### src/rtl/cam_pkg.sv
// Shared camera-path types and default frame geometry.
// Used by the frame sequencer and other blocks on the camera byte stream.
package cam_pkg;

    typedef enum logic [1:0] {
        IDLE,
        WAIT_VS,
        CAPTURE,
        DONE
    } cam_state_e;

    // YUYV byte order within a line; Y bytes sit on even positions.
    typedef enum logic [1:0] {
        Y0,
        U,
        Y1,
        V
    } cam_phase_e;

    localparam int CAM_H_PIXELS = 320;
    localparam int CAM_V_LINES  = 240;
    localparam int CAM_Y_THRESH = 80;

    function automatic logic is_y_phase(input cam_phase_e ph);
        return (ph == Y0) || (ph == Y1);
    endfunction

    function automatic cam_phase_e next_phase(input cam_phase_e ph);
        return cam_phase_e'(ph + 2'd1);
    endfunction

endpackage

### src/rtl/cam_sync_edge.sv
// Registers the raw camera inputs once and derives vsync/href edges
// from the registered copy and its one-cycle-delayed value.
module cam_sync_edge (
    input  logic       pclk,
    input  logic       reset,
    input  logic       vsync,
    input  logic       href,
    input  logic [7:0] d,
    output logic       vs_rise,
    output logic       vs_fall,
    output logic       hr_fall,
    output logic       hr_q,
    output logic [7:0] d_q
);

    logic vs_q;
    logic vs_q2;
    logic hr_q2;

    always_ff @(posedge pclk) begin
        if (reset) begin
            vs_q  <= 1'b0;
            vs_q2 <= 1'b0;
            hr_q  <= 1'b0;
            hr_q2 <= 1'b0;
            d_q   <= 8'd0;
        end else begin
            vs_q  <= vsync;
            vs_q2 <= vs_q;
            hr_q  <= href;
            hr_q2 <= hr_q;
            d_q   <= d;
        end
    end

    assign vs_rise = vs_q & ~vs_q2;
    assign vs_fall = ~vs_q & vs_q2;
    assign hr_fall = ~hr_q & hr_q2;

endmodule

### src/rtl/cam_frame_sequencer.sv
// Captures one camera frame after arm, thresholds Y bytes into mask pixels
// and emits frame-buffer writes with x/y addresses, frame_done and overflow.
module cam_frame_sequencer
    import cam_pkg::*;
#(
    parameter int H_PIXELS   = CAM_H_PIXELS,
    parameter int V_LINES    = CAM_V_LINES,
    parameter int Y_THRESH   = CAM_Y_THRESH,
    parameter int X_W        = 9,
    parameter int Y_W        = 8,
    parameter int CONTINUOUS = 0
) (
    input  logic           pclk,
    input  logic           reset,
    input  logic           arm,
    input  logic           vsync,
    input  logic           href,
    input  logic [7:0]     d,
    output logic           busy,
    output logic           wr_en,
    output logic [X_W-1:0] wr_x,
    output logic [Y_W-1:0] wr_y,
    output logic           wr_mask,
    output logic           frame_done,
    output logic           ovf_err
);

    localparam logic [X_W-1:0] H_MAX  = X_W'(H_PIXELS);
    localparam logic [Y_W-1:0] V_MAX  = Y_W'(V_LINES);
    localparam logic [7:0]     THRESH = 8'(Y_THRESH);

    logic       vs_rise;
    logic       vs_fall;
    logic       hr_fall;
    logic       hr_q;
    logic [7:0] d_q;

    cam_sync_edge u_sync (
        .pclk    (pclk),
        .reset   (reset),
        .vsync   (vsync),
        .href    (href),
        .d       (d),
        .vs_rise (vs_rise),
        .vs_fall (vs_fall),
        .hr_fall (hr_fall),
        .hr_q    (hr_q),
        .d_q     (d_q)
    );

    cam_state_e     state_q, state_d;
    cam_phase_e     phase_q, phase_d;
    logic [X_W-1:0] x_q, x_d;
    logic [Y_W-1:0] y_q, y_d;
    logic           ovf_q, ovf_d;
    logic           wr_en_q, wr_en_d;
    logic [X_W-1:0] wr_x_q, wr_x_d;
    logic [Y_W-1:0] wr_y_q, wr_y_d;
    logic           wr_mask_q, wr_mask_d;

    always_ff @(posedge pclk) begin
        if (reset) begin
            state_q   <= IDLE;
            phase_q   <= Y0;
            x_q       <= '0;
            y_q       <= '0;
            ovf_q     <= 1'b0;
            wr_en_q   <= 1'b0;
            wr_x_q    <= '0;
            wr_y_q    <= '0;
            wr_mask_q <= 1'b0;
        end else begin
            state_q   <= state_d;
            phase_q   <= phase_d;
            x_q       <= x_d;
            y_q       <= y_d;
            ovf_q     <= ovf_d;
            wr_en_q   <= wr_en_d;
            wr_x_q    <= wr_x_d;
            wr_y_q    <= wr_y_d;
            wr_mask_q <= wr_mask_d;
        end
    end

    always_comb begin
        state_d   = state_q;
        phase_d   = phase_q;
        x_d       = x_q;
        y_d       = y_q;
        ovf_d     = ovf_q;
        wr_en_d   = 1'b0;
        wr_x_d    = wr_x_q;
        wr_y_d    = wr_y_q;
        wr_mask_d = wr_mask_q;
        case (state_q)
            IDLE: begin
                if (arm) begin
                    ovf_d   = 1'b0;
                    state_d = WAIT_VS;
                end
            end
            WAIT_VS: begin
                if (vs_fall) begin
                    state_d = CAPTURE;
                    x_d     = '0;
                    y_d     = '0;
                    phase_d = Y0;
                end
            end
            CAPTURE: begin
                // End of frame wins over everything, including a coincident href fall.
                if (vs_rise) begin
                    state_d = DONE;
                end else begin
                    if (hr_q) begin
                        phase_d = next_phase(phase_q);
                        if (is_y_phase(phase_q)) begin
                            if ((x_q < H_MAX) && (y_q < V_MAX)) begin
                                wr_en_d   = 1'b1;
                                wr_x_d    = x_q;
                                wr_y_d    = y_q;
                                wr_mask_d = (d_q < THRESH);
                                x_d       = x_q + X_W'(1);
                            end else begin
                                ovf_d = 1'b1;
                            end
                        end
                    end
                    if (hr_fall) begin
                        phase_d = Y0;
                        if (x_q != '0) begin
                            x_d = '0;
                            if (y_q < V_MAX) begin
                                y_d = y_q + Y_W'(1);
                            end
                        end
                    end
                end
            end
            DONE: begin
                state_d = (CONTINUOUS != 0) ? WAIT_VS : IDLE;
            end
            default: begin
                state_d = IDLE;
            end
        endcase
    end

    // In continuous mode DONE is only a pass-through to the next frame, so busy stays up.
    assign busy       = (state_q == WAIT_VS) || (state_q == CAPTURE) ||
                        ((CONTINUOUS != 0) && (state_q == DONE));
    assign frame_done = (state_q == DONE);
    assign ovf_err    = ovf_q;
    assign wr_en      = wr_en_q;
    assign wr_x       = wr_x_q;
    assign wr_y       = wr_y_q;
    assign wr_mask    = wr_mask_q;

endmodule
### config.mk
export PLATFORM = asap7
export DESIGN_NAME = cam_frame_sequencer
export DESIGN_NICKNAME = d
export VERILOG_FILES = /design/src/rtl/cam_pkg.sv /design/src/rtl/cam_sync_edge.sv /design/src/rtl/cam_frame_sequencer.sv
export SDC_FILE = /design/constraint.sdc
export NUM_CORES = 1
export LEC_CHECK = 0
export BUFFER_PORTS_ARGS = -buffer_cell BUFx4_ASAP7_75t_R
export CORE_MARGIN = 1
export CORE_UTILIZATION = 37
export CORNER = BC
export CTS_CLUSTER_DIAMETER = 15
export DETAILED_ROUTE_END_ITERATION = 8
export GPL_TIMING_DRIVEN = 0
export PLACE_DENSITY_LB_ADDON = 0.12
export SLEW_MARGIN = 20
export SYNTH_ARGS = -nofsm -noshare
export SYNTH_HDL_FRONTEND = slang
export SYNTH_SLANG_ARGS = --single-unit
### constraint.sdc
# times in ps, capacitances in fF
create_clock -name pclk -period 191 [get_ports pclk]
set_input_delay 57.3 -clock pclk [delete_from_list [all_inputs] [get_ports pclk]]
set_output_delay 57.3 -clock pclk [all_outputs]
set_load 3 [all_outputs]
Word level (Yosys, flattened, before mapping):

Index checks and enable logic that the tools add are counted.
Widths: inputs -> output; s select.

* output and inout bits: 22
* bits in registers: 53

* equal/unequal tests: 15
* $add $sub $neg: 3
* multiplexer cells: 30
* bitwise gates (word level): 9
* $lt $le $gt $ge: 3
* reductions and logical operators: 15

Operators with widths (number)
* $mux 9: 7
* $mux 8: 5
* $pmux 9 s2: 1
* $pmux 8 s2: 1
* $mux 2: 7
* $ne 2x2->1 const B: 7
* $reduce_and 6->1: 2
* $add 9x1->9 const B: 1
* $lt 9x9->1 const B: 1
* $reduce_bool 9->1: 1
* $add 8x1->8 const B: 1
* $lt 8x7->1 const B: 1
* $lt 8x8->1 const B: 1
* $pmux 2 s4: 1
* $eq 2x2->1 const B: 3
* $mux 1: 6
* $ne 2x1->1 const B: 3
* $not 1->1: 6
* $reduce_and 3->1: 2
* $reduce_and 5->1: 1
* $reduce_or 5->1: 1
* $logic_not 2->1: 2
* $pmux 2 s2: 1
* $reduce_and 4->1: 1
* other kinds (8): 12

Logic depth before layout (Yosys ltp):

Gate-level depths: netlist of run 1.

* depth in word-level cells: 9
* depth in mapped cells: 8
* mapped depth without buffers: 5

By module:

Synthesis of run 1 repeated with hierarchy kept, for this count alone.

* cells, all modules: 267
* area total of the unflattened synthesis: 35.225 µm²

By module, submodules not included
* cam_frame_sequencer: area each 29.874 µm², instances 1, cells an instance 229
* cam_sync_edge: area each 5.351 µm², instances 1, cells an instance 38

Worst setup path before layout of run 1:

No wires, ideal clock.

* path kind: reg2reg
* start: reg x_q[6]
* end: reg y_q[2]
* cell stages (with the launch flop): 7
* path slack: -20.4 ps
* library setup time: 15.2 ps
* data required time: 175.8 ps
* period minus slack after synthesis: 211.4 ps
* path buffers: 1
* arrival: 196.2 ps
* path through: DFFHQNx1 AND5x2 AND5x2 AOI221x1 BUFx6f NAND3x2 AND3x2

* cells in the longest elaborated chain, start to end: 3

Ends and longest elaborated chain
* start: declaration: line cam_frame_sequencer.sv:53 `logic [X_W-1:0] x_q, x_d;`
* start signal: assignment: line cam_frame_sequencer.sv:65 `x_q <= '0;`
* start signal: assignment: line cam_frame_sequencer.sv:75 `x_q <= x_d;`
* $reduce_bool 9->1: line cam_frame_sequencer.sv:131 `if (x_q != '0) begin`
* $ne 2x2->1 (no line)
* $reduce_and 6->1 (no line)
* end signal: assignment: line cam_frame_sequencer.sv:76 `y_q <= y_d;`
* end: declaration: line cam_frame_sequencer.sv:54 `logic [Y_W-1:0] y_q, y_d;`

No other way between the ends.
A chain may end at the register's enable or synchronous reset.

Worst setup path after layout of run 1:

* start: reg state_q[1]
* end: out busy

* cells in the longest elaborated chain, start to end: 2
* elaborated cells on any way between the ends: 3
* classes of those cells: eq/ne (2); reduce/logical (1)

Ends and longest elaborated chain
* start: declaration: line cam_frame_sequencer.sv:51 `cam_state_e state_q, state_d;`
* start signal: assignment: line cam_frame_sequencer.sv:73 `state_q <= state_d;`
* $eq 2x1->1 / $eq 2x2->1 (equally long branches): line cam_frame_sequencer.sv:150 `assign busy = (state_q == WAIT_VS) || (state_q == CAPTURE) ||`
* $logic_or 1x1->1 (*): line cam_frame_sequencer.sv:150
* end: declaration: line cam_frame_sequencer.sv:19 `output logic busy,`

Mark *: on every way between the ends. The rest lies on a longest branch, timed or not.

==> impl_metrics.tcl, run 1 <==
set metrics [dict create \
    worst_path_dominant_cell_family "flip-flops" \
    synth_warnings 1 \
    cp_cell_sequence "BUFx6f > INVx4 > AND2x4 > OR2x2 > BUFx6f" \
    setup_slack_ps -16.9 \
    fin_skew_ps 5.27 \
    synth_cell_types 38 \
    drc 0 \
    initial_core_util_pct 38.4 \
    io_pins 35 \
    seq_area_frac_synth_pct 42.3 \
    fillers 469 \
    wl_per_cell_um 1.63 \
    num_rows 34 \
    die_y_um 11.5 \
    routed_wl_um 642 \
    cp-end-kind "output port" \
    finalCriticalPeriod_ps 208 \
    fmax_mhz 4810 \
    cts_tree "done" \
    ir_drop_mv 3.70 \
    syn2layout_area_growth_pct 33.6 \
    avgSynthCellArea_um2 0.130 \
    cp_max_fo 4 \
    syn_inst 254 \
    critPathRequiredTime_ps 134 \
    first_global_vias 2270 \
    place_hpwl_um 443 \
    path_clk_slew_ps 31 \
    dpl_cell_area_um2 38.3 \
    p_leak_nw 33.5 \
    drive_above_1_share_pct 53.4 \
    path_common_cell "BUFx6f" \
    drt-initial-drc-count 68 \
    min_path_type "in2reg" \
    numPortBuffers 29 \
    p_per_area_nw_per_um2 14200 \
    cts_buffers 5 \
    place_congestion 0.537 \
    synth_seq_cells 48 \
    vias 2373 \
    final_cell_mix "47 x DFFHQNx1, 41 x INVx1, 28 x BUFx4" \
    critPathLaunchType "flip-flop" \
    antenna_left 0 \
    place_inst 351 \
    overflow 0 \
    synth_fp_nets 267 \
    rsz0062_at_grt "true" \
    timing.critical_path.buf_inv 3 \
    die_w_um 11.5 \
    critPathSlowestCell "DFFHQNx1" \
    grt_usage_pct 6.12 \
    hold_violations 0 \
    first_pass_iters 2 \
    worst_pin_slew_ps 46.6 \
    final_area_um2 44.3 \
    status "finished with violations" \
    min_period_over_period_pct 109 \
    avgViaCountPerCell 6.02 \
    grt_first_pass_wirelength_mm 1.05 \
    cts-root-buf "BUFx2" \
    fin_nets 338 \
    antennaDiodeCount 0 \
    syn_area_um2 33.1 \
    hold_buffers 0 \
    core_um2 86.3 \
    clock_latency_ps 43 \
    maxCapViolations 0 \
    cts_sinks 48 \
    ctsLongestPathBuffers 2 \
    max-slew-margin-rel_pct 85.4 \
    slew_violations 0 \
    violations "negative setup slack" \
    crit_type "reg2out" \
    crit_path_max_incr_delay_ps 43 \
    fin_cells 394 \
    arrival_ps 151 \
    htreeDepth 2 \
    finalSetupViolCount 33 \
    grt_max_degree 16 \
    die-area_um2 131 \
    final_common_cell "DFFHQNx1" \
]
-- per-layer routing --
| layer | GRT usage (%) | routed length (um) | up-vias |
|---|---|---|---|
| M5 | 1.71 | 14 | 0 |
| M1 | - | - | 1006 |
| M4 | 1.56 | 32 | 19 |
| M2 | 14.0 | 277 | 1268 |
| M7 | 0 | 0 | - |
| M3 | 12.4 | 317 | 80 |
| M6 | 0 | 0 | 0 |
-- Yosys cell counts --
master | count | area (um2)
DFFHQNx1 | 48 | 14.0
INVx1 | 42 | 1.84
NAND2x1 | 25 | 2.19
OA211x2 | 25 | 2.92
AND2x2 | 19 | 1.66
AO21x1 | 15 | 1.31
NOR2x1 | 10 | 0.875
AND3x1 | 8 | 0.700
OA21x2 | 5 | 0.510
OR3x1 | 5 | 0.437
AND4x1 | 4 | 0.408
BUFx2 | 4 | 0.292
BUFx3 | 4 | 0.350
AND5x1 | 3 | 0.350
OR4x1 | 3 | 0.306
OR5x1 | 3 | 0.350
AND5x2 | 2 | 0.583
AO32x1 | 2 | 0.233
AOI211x1 | 2 | 0.350
AOI21x1 | 2 | 0.233
AOI221x1 | 2 | 0.408
BUFx6f | 2 | 0.292
OAI21x1 | 2 | 0.233
OR2x2 | 2 | 0.175
OR4x2 | 2 | 0.233
AND2x4 | 1 | 0.146
AND3x2 | 1 | 0.102
AND4x2 | 1 | 0.117
AO211x2 | 1 | 0.233
AO22x1 | 1 | 0.131
AO31x2 | 1 | 0.233
AO32x2 | 1 | 0.131
BUFx4f | 1 | 0.117
INVx2 | 1 | 0.0583
INVx3 | 1 | 0.0729
NAND3x2 | 1 | 0.292
OR3x2 | 1 | 0.102
XNOR2x2 | 1 | 0.160
-- metrics by stage --
stage / hold WS, ps / total power [mW] / setup WS (ps) / setup TNS, ps / util, %
3_3_place_gp: 39.6 / 0.449 / -20.1 / -404 / 44.4
4_1_cts: 28.9 / 0.631 / -17.4 / -206 / 49.3
3_5_place_dp: 39.3 / 0.449 / -20.8 / -431 / 44.4
6_report: 29.7 / 0.629 / -16.9 / -281 / 51.3
5_1_grt: 26.7 / 0.646 / -22.8 / -452 / 51.3
2_1_floorplan: 37.9 / 0.436 / -10.3 / -33.2 / -
-- report_power, final --
part / total [mW] / switching [mW] / leakage (nW) / internal (mW)
logic: 0.0683 / 0.0300 / 25.2 / 0.0383
registers: 0.385 / 0.00356 / 7.92 / 0.381
clock network: 0.176 / 0.127 / 0.359 / 0.0486
-- final timing paths --
path,startpoint,endpoint,slack (ps),cells after the start
setup / recovery,state_q[1]$_SDFFE_PP0P_,busy,-17,5
hold / removal,vsync,u_sync.vs_q$_SDFF_PP0_,30,2
setup reg to reg,state_q[0]$_SDFFE_PP0P_,wr_y[3]$_SDFFE_PP0P_,-12,9
hold reg to reg,ovf_err$_SDFFE_PP0P_,ovf_err$_SDFFE_PP0P_,41,1
-- cell families after synthesis --
group	after synthesis	synth area share, %
DFF	48	42.3
AOI/OAI and AO/OA	59	20.9
and+or+nand+nor	91	27.2
xor gates and xnor gates	1	0.484
buffers and inverters	55	9.11
-- timing repair --
action / 4_1_cts / 5_1_grt
gates resized for setup: 26 / 17
setup buffers: 25 / 9
pin swaps: 23 / 20
gates cloned: 2 / 0
endpoints found under the setup margin: 35 / 37
-- final cells by class --
cell class	count	area [um2]	area share, %
sequential	48	14.0	31.7
buffer	11	1.55	3.49
clock inverter	2	0.146	0.329
tap	68	1.98	4.48
timing repair buffer	64	6.59	14.9
inverter	44	2.04	4.61
multi-input combinational	151	17.5	39.6
clock buffer	6	0.437	0.988
-- registers in the layout (all words and copies together), names as in the netlist, 2 cells and up --
signal      cells
wr_x            9
x_q             9
wr_y            8
y_q             8
u_sync.d_q      4
state_q         2
(Power assumes the default switching activity.)
==> inputs of run 2 (changes only) <==
--- a/config.mk
+++ b/config.mk
@@ -13,7 +13,7 @@
 export DETAILED_ROUTE_END_ITERATION = 8
 export GPL_TIMING_DRIVEN = 0
 export PLACE_DENSITY_LB_ADDON = 0.12
-export SLEW_MARGIN = 20
+export SLEW_MARGIN = 10
 export SYNTH_ARGS = -nofsm -noshare
 export SYNTH_HDL_FRONTEND = slang
 export SYNTH_SLANG_ARGS = --single-unit
==> constraint.sdc (replaced) <==
# times in ps, capacitances in fF
create_clock -name pclk -period 191 [get_ports pclk]
set_input_delay 38.2 -clock pclk [delete_from_list [all_inputs] [get_ports pclk]]
set_output_delay 38.2 -clock pclk [all_outputs]
set_load 3 [all_outputs]
==> impl_metrics.tcl, run 2 (same netlist as run 1, synthesis figures left out) <==
set metrics [dict create \
    first_global_vias 2197 \
    dpl_cell_area_um2 38.3 \
    die_y_um 11.5 \
    htreeDepth 2 \
    finalCriticalPeriod_ps 199 \
    max-slew-margin-rel_pct 86.6 \
    min_path_type "in2reg" \
    avgViaCountPerCell 6.09 \
    place_hpwl_um 443 \
    final_common_cell "DFFHQNx1" \
    ctsLongestPathBuffers 2 \
    cts-root-buf "BUFx2" \
    drive_above_1_share_pct 47.8 \
    cts_sinks 48 \
    wl_per_cell_um 1.63 \
    crit_cells 7 \
    final_cell_mix "47 x DFFHQNx1, 41 x INVx1, 29 x BUFx4" \
    antenna_left 0 \
    num_rows 34 \
    hold_violations 0 \
    cp_cell_sequence "AND5x2 > AND5x2 > AOI221x1 > BUFx3 > NOR2x1 > BUFx6f > OA211x2" \
    final_area_um2 42.3 \
    clock_latency_ps 42 \
    worst_pin_slew_ps 42.9 \
    crit_type "reg2reg" \
    fmax_mhz 5020 \
    crit_path_max_incr_delay_ps 48 \
    ir_drop_mv 3.70 \
    overflow 0 \
    r2r_start "x_q[6]$_SDFFE_PP0P_" \
    cts_buffers 5 \
    place_congestion 0.537 \
    dp_slack_ps -20.8 \
    routed_wl_um 625 \
    antennaDiodeCount 0 \
    rsz0062_at_grt "true" \
    drt-initial-drc-count 57 \
    die-area_um2 131 \
    first_pass_iters 3 \
    numPortBuffers 29 \
    timing.rr.end "x_q[3]$_SDFFE_PP0P_" \
    io_pins 35 \
    grt_first_pass_wirelength_mm 1.03 \
    timing.hold.ws_ps 10.7 \
    status "finished with violations" \
    fin_nets 328 \
    hold_depth 2 \
    drc 0 \
    critPathLaunchType "flip-flop" \
    timing.critical_path.buf_inv 2 \
    grt_max_degree 16 \
    reg2reg_depth 7 \
    cp-end-kind "flip-flop" \
    setup_slack_ps -8.06 \
    slew_violations 0 \
    fin_skew_ps 4.90 \
    cts_tree "done" \
    cp_max_fo 8 \
    p_total_mw 0.622 \
    initial_core_util_pct 38.4 \
    violations "negative setup slack" \
    min_period_over_period_pct 104 \
    vias 2339 \
    reg2reg_slack_ps -8 \
    finalSetupViolCount 31 \
    p_leak_nw 31.5 \
    die_w_um 11.5 \
    core_um2 86.3 \
    path_clk_slew_ps 35 \
    p_per_area_nw_per_um2 14700 \
    syn2layout_area_growth_pct 27.8 \
    path_common_cell "AND5x2" \
    grt_usage_pct 5.94 \
    critPathSlowestCell "DFFHQNx2" \
    critPathRequiredTime_ps 224 \
    maxCapViolations 0 \
    worst_path_dominant_cell_family "simple AND/OR/NAND/NOR gates" \
    arrival_ps 232 \
    min_to "u_sync.vs_q$_SDFF_PP0_" \
    hp-start "vsync" \
    hold_buffers 0 \
]
-- run 2: cell count changes in the layout (fill, tap and decap cells not counted), moves of 2 or more --
cell     change
BUFx3        -8
BUFx6f       -2
NAND2x2     -11
NAND2x1     +11
-- run 2: through the flow --
| step | setup TNS (ps) | utilization, % | std cells |
|---|---|---|---|
| finish | -80.4 | 49.1 | 384 |
| global route | -248 | 49.1 | 384 |
| CTS | -25.1 | 47.7 | 379 |
| detailed placement | -431 | 44.4 | 351 |
| global placement | -404 | 44.4 | 351 |
| floorplan | -33.2 | - | 254 |
-- run 2: worst max path at each step --
| stage | start | endpoint | slack, ps |
|---|---|---|---|
| CTS | x_q[7]$_SDFFE_PP0P_ | y_q[2]$_SDFFE_PP0P_ | -8 |
| global placement | state_q[1]$_SDFFE_PP0P_ | y_q[0]$_SDFFE_PP0P_ | -20 |
| global route | x_q[6]$_SDFFE_PP0P_ | x_q[3]$_SDFFE_PP0P_ | -13 |
| floorplan | state_q[1]$_SDFFE_PP0P_ | y_q[0]$_SDFFE_PP0P_ | -10 |
| finish | x_q[6]$_SDFFE_PP0P_ | x_q[3]$_SDFFE_PP0P_ | -8 |
| detailed placement | state_q[1]$_SDFFE_PP0P_ | y_q[0]$_SDFFE_PP0P_ | -21 |
-- run 2: area by class of cell --
| class | count | area [um2] |
|---|---|---|
| Multi-Input combinational cell | 151 | 16.6 |
| Clock inverter | 2 | 0.146 |
| Clock buffer | 6 | 0.437 |
| Fill cell | 487 | 43.9 |
| Tap cell | 68 | 1.98 |
| Timing Repair Buffer | 54 | 5.64 |
| Buffer | 11 | 1.49 |
| Sequential cell | 48 | 14.0 |
| Inverter | 44 | 2.04 |
-- run 2: power breakdown --
group / internal [mW] / switching [mW]
combinational: 0.0334 / 0.0282
clock: 0.0486 / 0.127
sequential: 0.381 / 0.00341
total: 0.463 / 0.159
-- run 2: what timing repair did --
action | in CTS | in global routing
gates resized for setup | 10 | 15
setup endpoints to repair | 34 | 33
cloned | 1 | 2
pin swaps | 14 | 19
endpoints found under the hold margin | 0 | 0
setup buffers | 19 | 4
-- run 2: layer usage --
metal,track usage [%],share of wire (%),routed length (um),vias up
M7,0,0,0,-
M6,0,0,0,0
M5,1.71,2.2,14,0
M4,1.56,5.9,37,18
M3,11.6,48,300,91
M2,14.0,44,272,1244
M1,-,-,-,986
==> inputs of run 3 (changes only) <==
--- a/config.mk
+++ b/config.mk
@@ -5,6 +5,7 @@
 export SDC_FILE = /design/constraint.sdc
 export NUM_CORES = 1
 export LEC_CHECK = 0
+export ABC_CLOCK_PERIOD_IN_PS = 191
 export BUFFER_PORTS_ARGS = -buffer_cell BUFx4_ASAP7_75t_R
 export CORE_MARGIN = 1
 export CORE_UTILIZATION = 37
@@ -13,7 +14,10 @@
 export DETAILED_ROUTE_END_ITERATION = 8
 export GPL_TIMING_DRIVEN = 0
 export PLACE_DENSITY_LB_ADDON = 0.12
+export SKIP_LAST_GASP = 1
 export SLEW_MARGIN = 10
 export SYNTH_ARGS = -nofsm -noshare
 export SYNTH_HDL_FRONTEND = slang
+export SYNTH_HIERARCHICAL = 1
+export SYNTH_MINIMUM_KEEP_SIZE = 0
 export SYNTH_SLANG_ARGS = --single-unit
==> impl_metrics.tcl, run 3 <==
set metrics [dict create \
    status "finished with violations" \
    violations "negative setup slack" \
    first_pass_iters 4 \
    fillers 458 \
    final_common_cell "DFFHQNx1" \
    cts-root-buf "BUFx2" \
    min_path_type "in2reg" \
    cts_tree "done" \
    cp_max_fo 7 \
    vias 2430 \
    grt_max_degree 16 \
    cp-end-kind "flip-flop" \
    cts_sinks 48 \
    synth_warnings 33 \
    path_common_cell "BUFx6f" \
    numPortBuffers 30 \
    overflow 0 \
    fmax_mhz 5200 \
    p_per_area_nw_per_um2 14900 \
    worst_pin_slew_ps 44.4 \
    syn_inst 255 \
    critPathRequiredTime_ps 232 \
    syn2layout_area_growth_pct 24.4 \
    setup_slack_ps -1.35 \
    routed_wl_um 631 \
    avgSynthCellArea_um2 0.132 \
    initial_core_util_pct 38.7 \
    die-area_um2 133 \
    clock_latency_ps 43 \
    drive_above_1_share_pct 42.3 \
    htreeDepth 2 \
    timing.critical_path.buf_inv 3 \
    p_total_mw 0.624 \
    first_global_vias 2156 \
    min_period_over_period_pct 101 \
    syn_area_um2 33.5 \
    arrival_ps 234 \
    place_hpwl_um 452 \
    p_leak_nw 29.8 \
    core_um2 86.8 \
    path_clk_slew_ps 32 \
    dp_slack_ps -16.3 \
    ctsLongestPathBuffers 2 \
    drc 0 \
    ir_drop_mv 4.39 \
    finalSetupViolCount 2 \
    grt_first_pass_wirelength_mm 1.01 \
    die_w_um 11.5 \
    cts_buffers 5 \
    worst_path_dominant_cell_family "simple AND/OR/NAND/NOR gates" \
    crit_path_max_incr_delay_ps 48 \
    place_congestion 0.540 \
    wl_per_cell_um 1.63 \
    num_rows 34 \
    critPathLaunchType "flip-flop" \
    critPathSlowestCell "DFFHQNx1" \
    rsz0062_at_grt "true" \
    fin_nets 331 \
    die_y_um 11.5 \
    slew_violations 0 \
    avgViaCountPerCell 6.28 \
    hold_buffers 0 \
    max-slew-margin-rel_pct 86.1 \
    crit_type "reg2reg" \
    antennaDiodeCount 0 \
    fin_skew_ps 4.94 \
    drt-initial-drc-count 50 \
    cp_cell_sequence "AND2x2 > INVx1 > OR3x1 > BUFx6f > AO32x1 > BUFx6f > AND2x4 > OA211x2" \
    finalCriticalPeriod_ps 192 \
    hold_violations 0 \
    io_pins 35 \
    maxCapViolations 0 \
    final_cell_mix "46 x DFFHQNx1, 41 x INVx1, 30 x BUFx4" \
    antenna_left 0 \
    synth_fp_nets 268 \
    grt_usage_pct 5.83 \
]
run 3: per-layer routing:
metal,part of all wire (%),wire length (um),global-route usage [%]
M5,2.4,15,1.61
M3,47,299,11.3
M2,42,266,13.5
M6,0,0,0
M4,7.9,50,2.03
M7,0,0,0
run 3: what timing repair did:
action,CTS,global route
endpoints found under the setup margin,27,26
resized for setup,0,8
setup buffers,17,10
pin swaps,7,4
run 3: layout make-up:
cell class                 count  area (um2)  share of cell area (%)
sequential                    48        14.0                    33.6
inverter                      45        2.13                    5.10
buffer                        15        1.74                    4.16
tap                           68        1.98                    4.75
multi-input combinational    147        15.8                    37.8
clock inverter                 2       0.146                   0.349
clock buffer                   6       0.437                    1.05
timing repair buffer          56        5.48                    13.1
run 3: power by group:
group / total [mW] / switching (mW) / internal [mW]
sequential: 0.383 / 0.00228 / 0.381
clock: 0.178 / 0.129 / 0.0487
combinational: 0.0629 / 0.0307 / 0.0322
total: 0.624 / 0.162 / 0.462
run 3: worst paths after layout:
path              cells after the start                 endpoint  slack, ps              startpoint
hold reg to reg                       1     ovf_err$_SDFFE_PP0P_         42    ovf_err$_SDFFE_PP0P_
hold / removal                        2  u_sync/hr_q2$_SDFF_PP0_          6                   reset
setup / recovery                      8      x_q[6]$_SDFFE_PP0P_         -1  u_sync/vs_q$_SDFF_PP0_
setup reg to reg                      8      x_q[6]$_SDFFE_PP0P_         -1  u_sync/vs_q$_SDFF_PP0_
run 3: metrics by stage:
step	TNS (ps)	instance area [um2]	hold slack, ps	instances	utilization (%)
floorplan	-3.96	33.5	33.4	255	-
global placement	-214	38.6	39.0	353	44.5
detailed placement	-197	38.6	39.5	353	44.5
CTS	-1.35	40.7	6.06	378	46.9
global route	-73.2	41.7	5.15	387	48.1
finish	-1.71	41.7	6.48	387	48.1
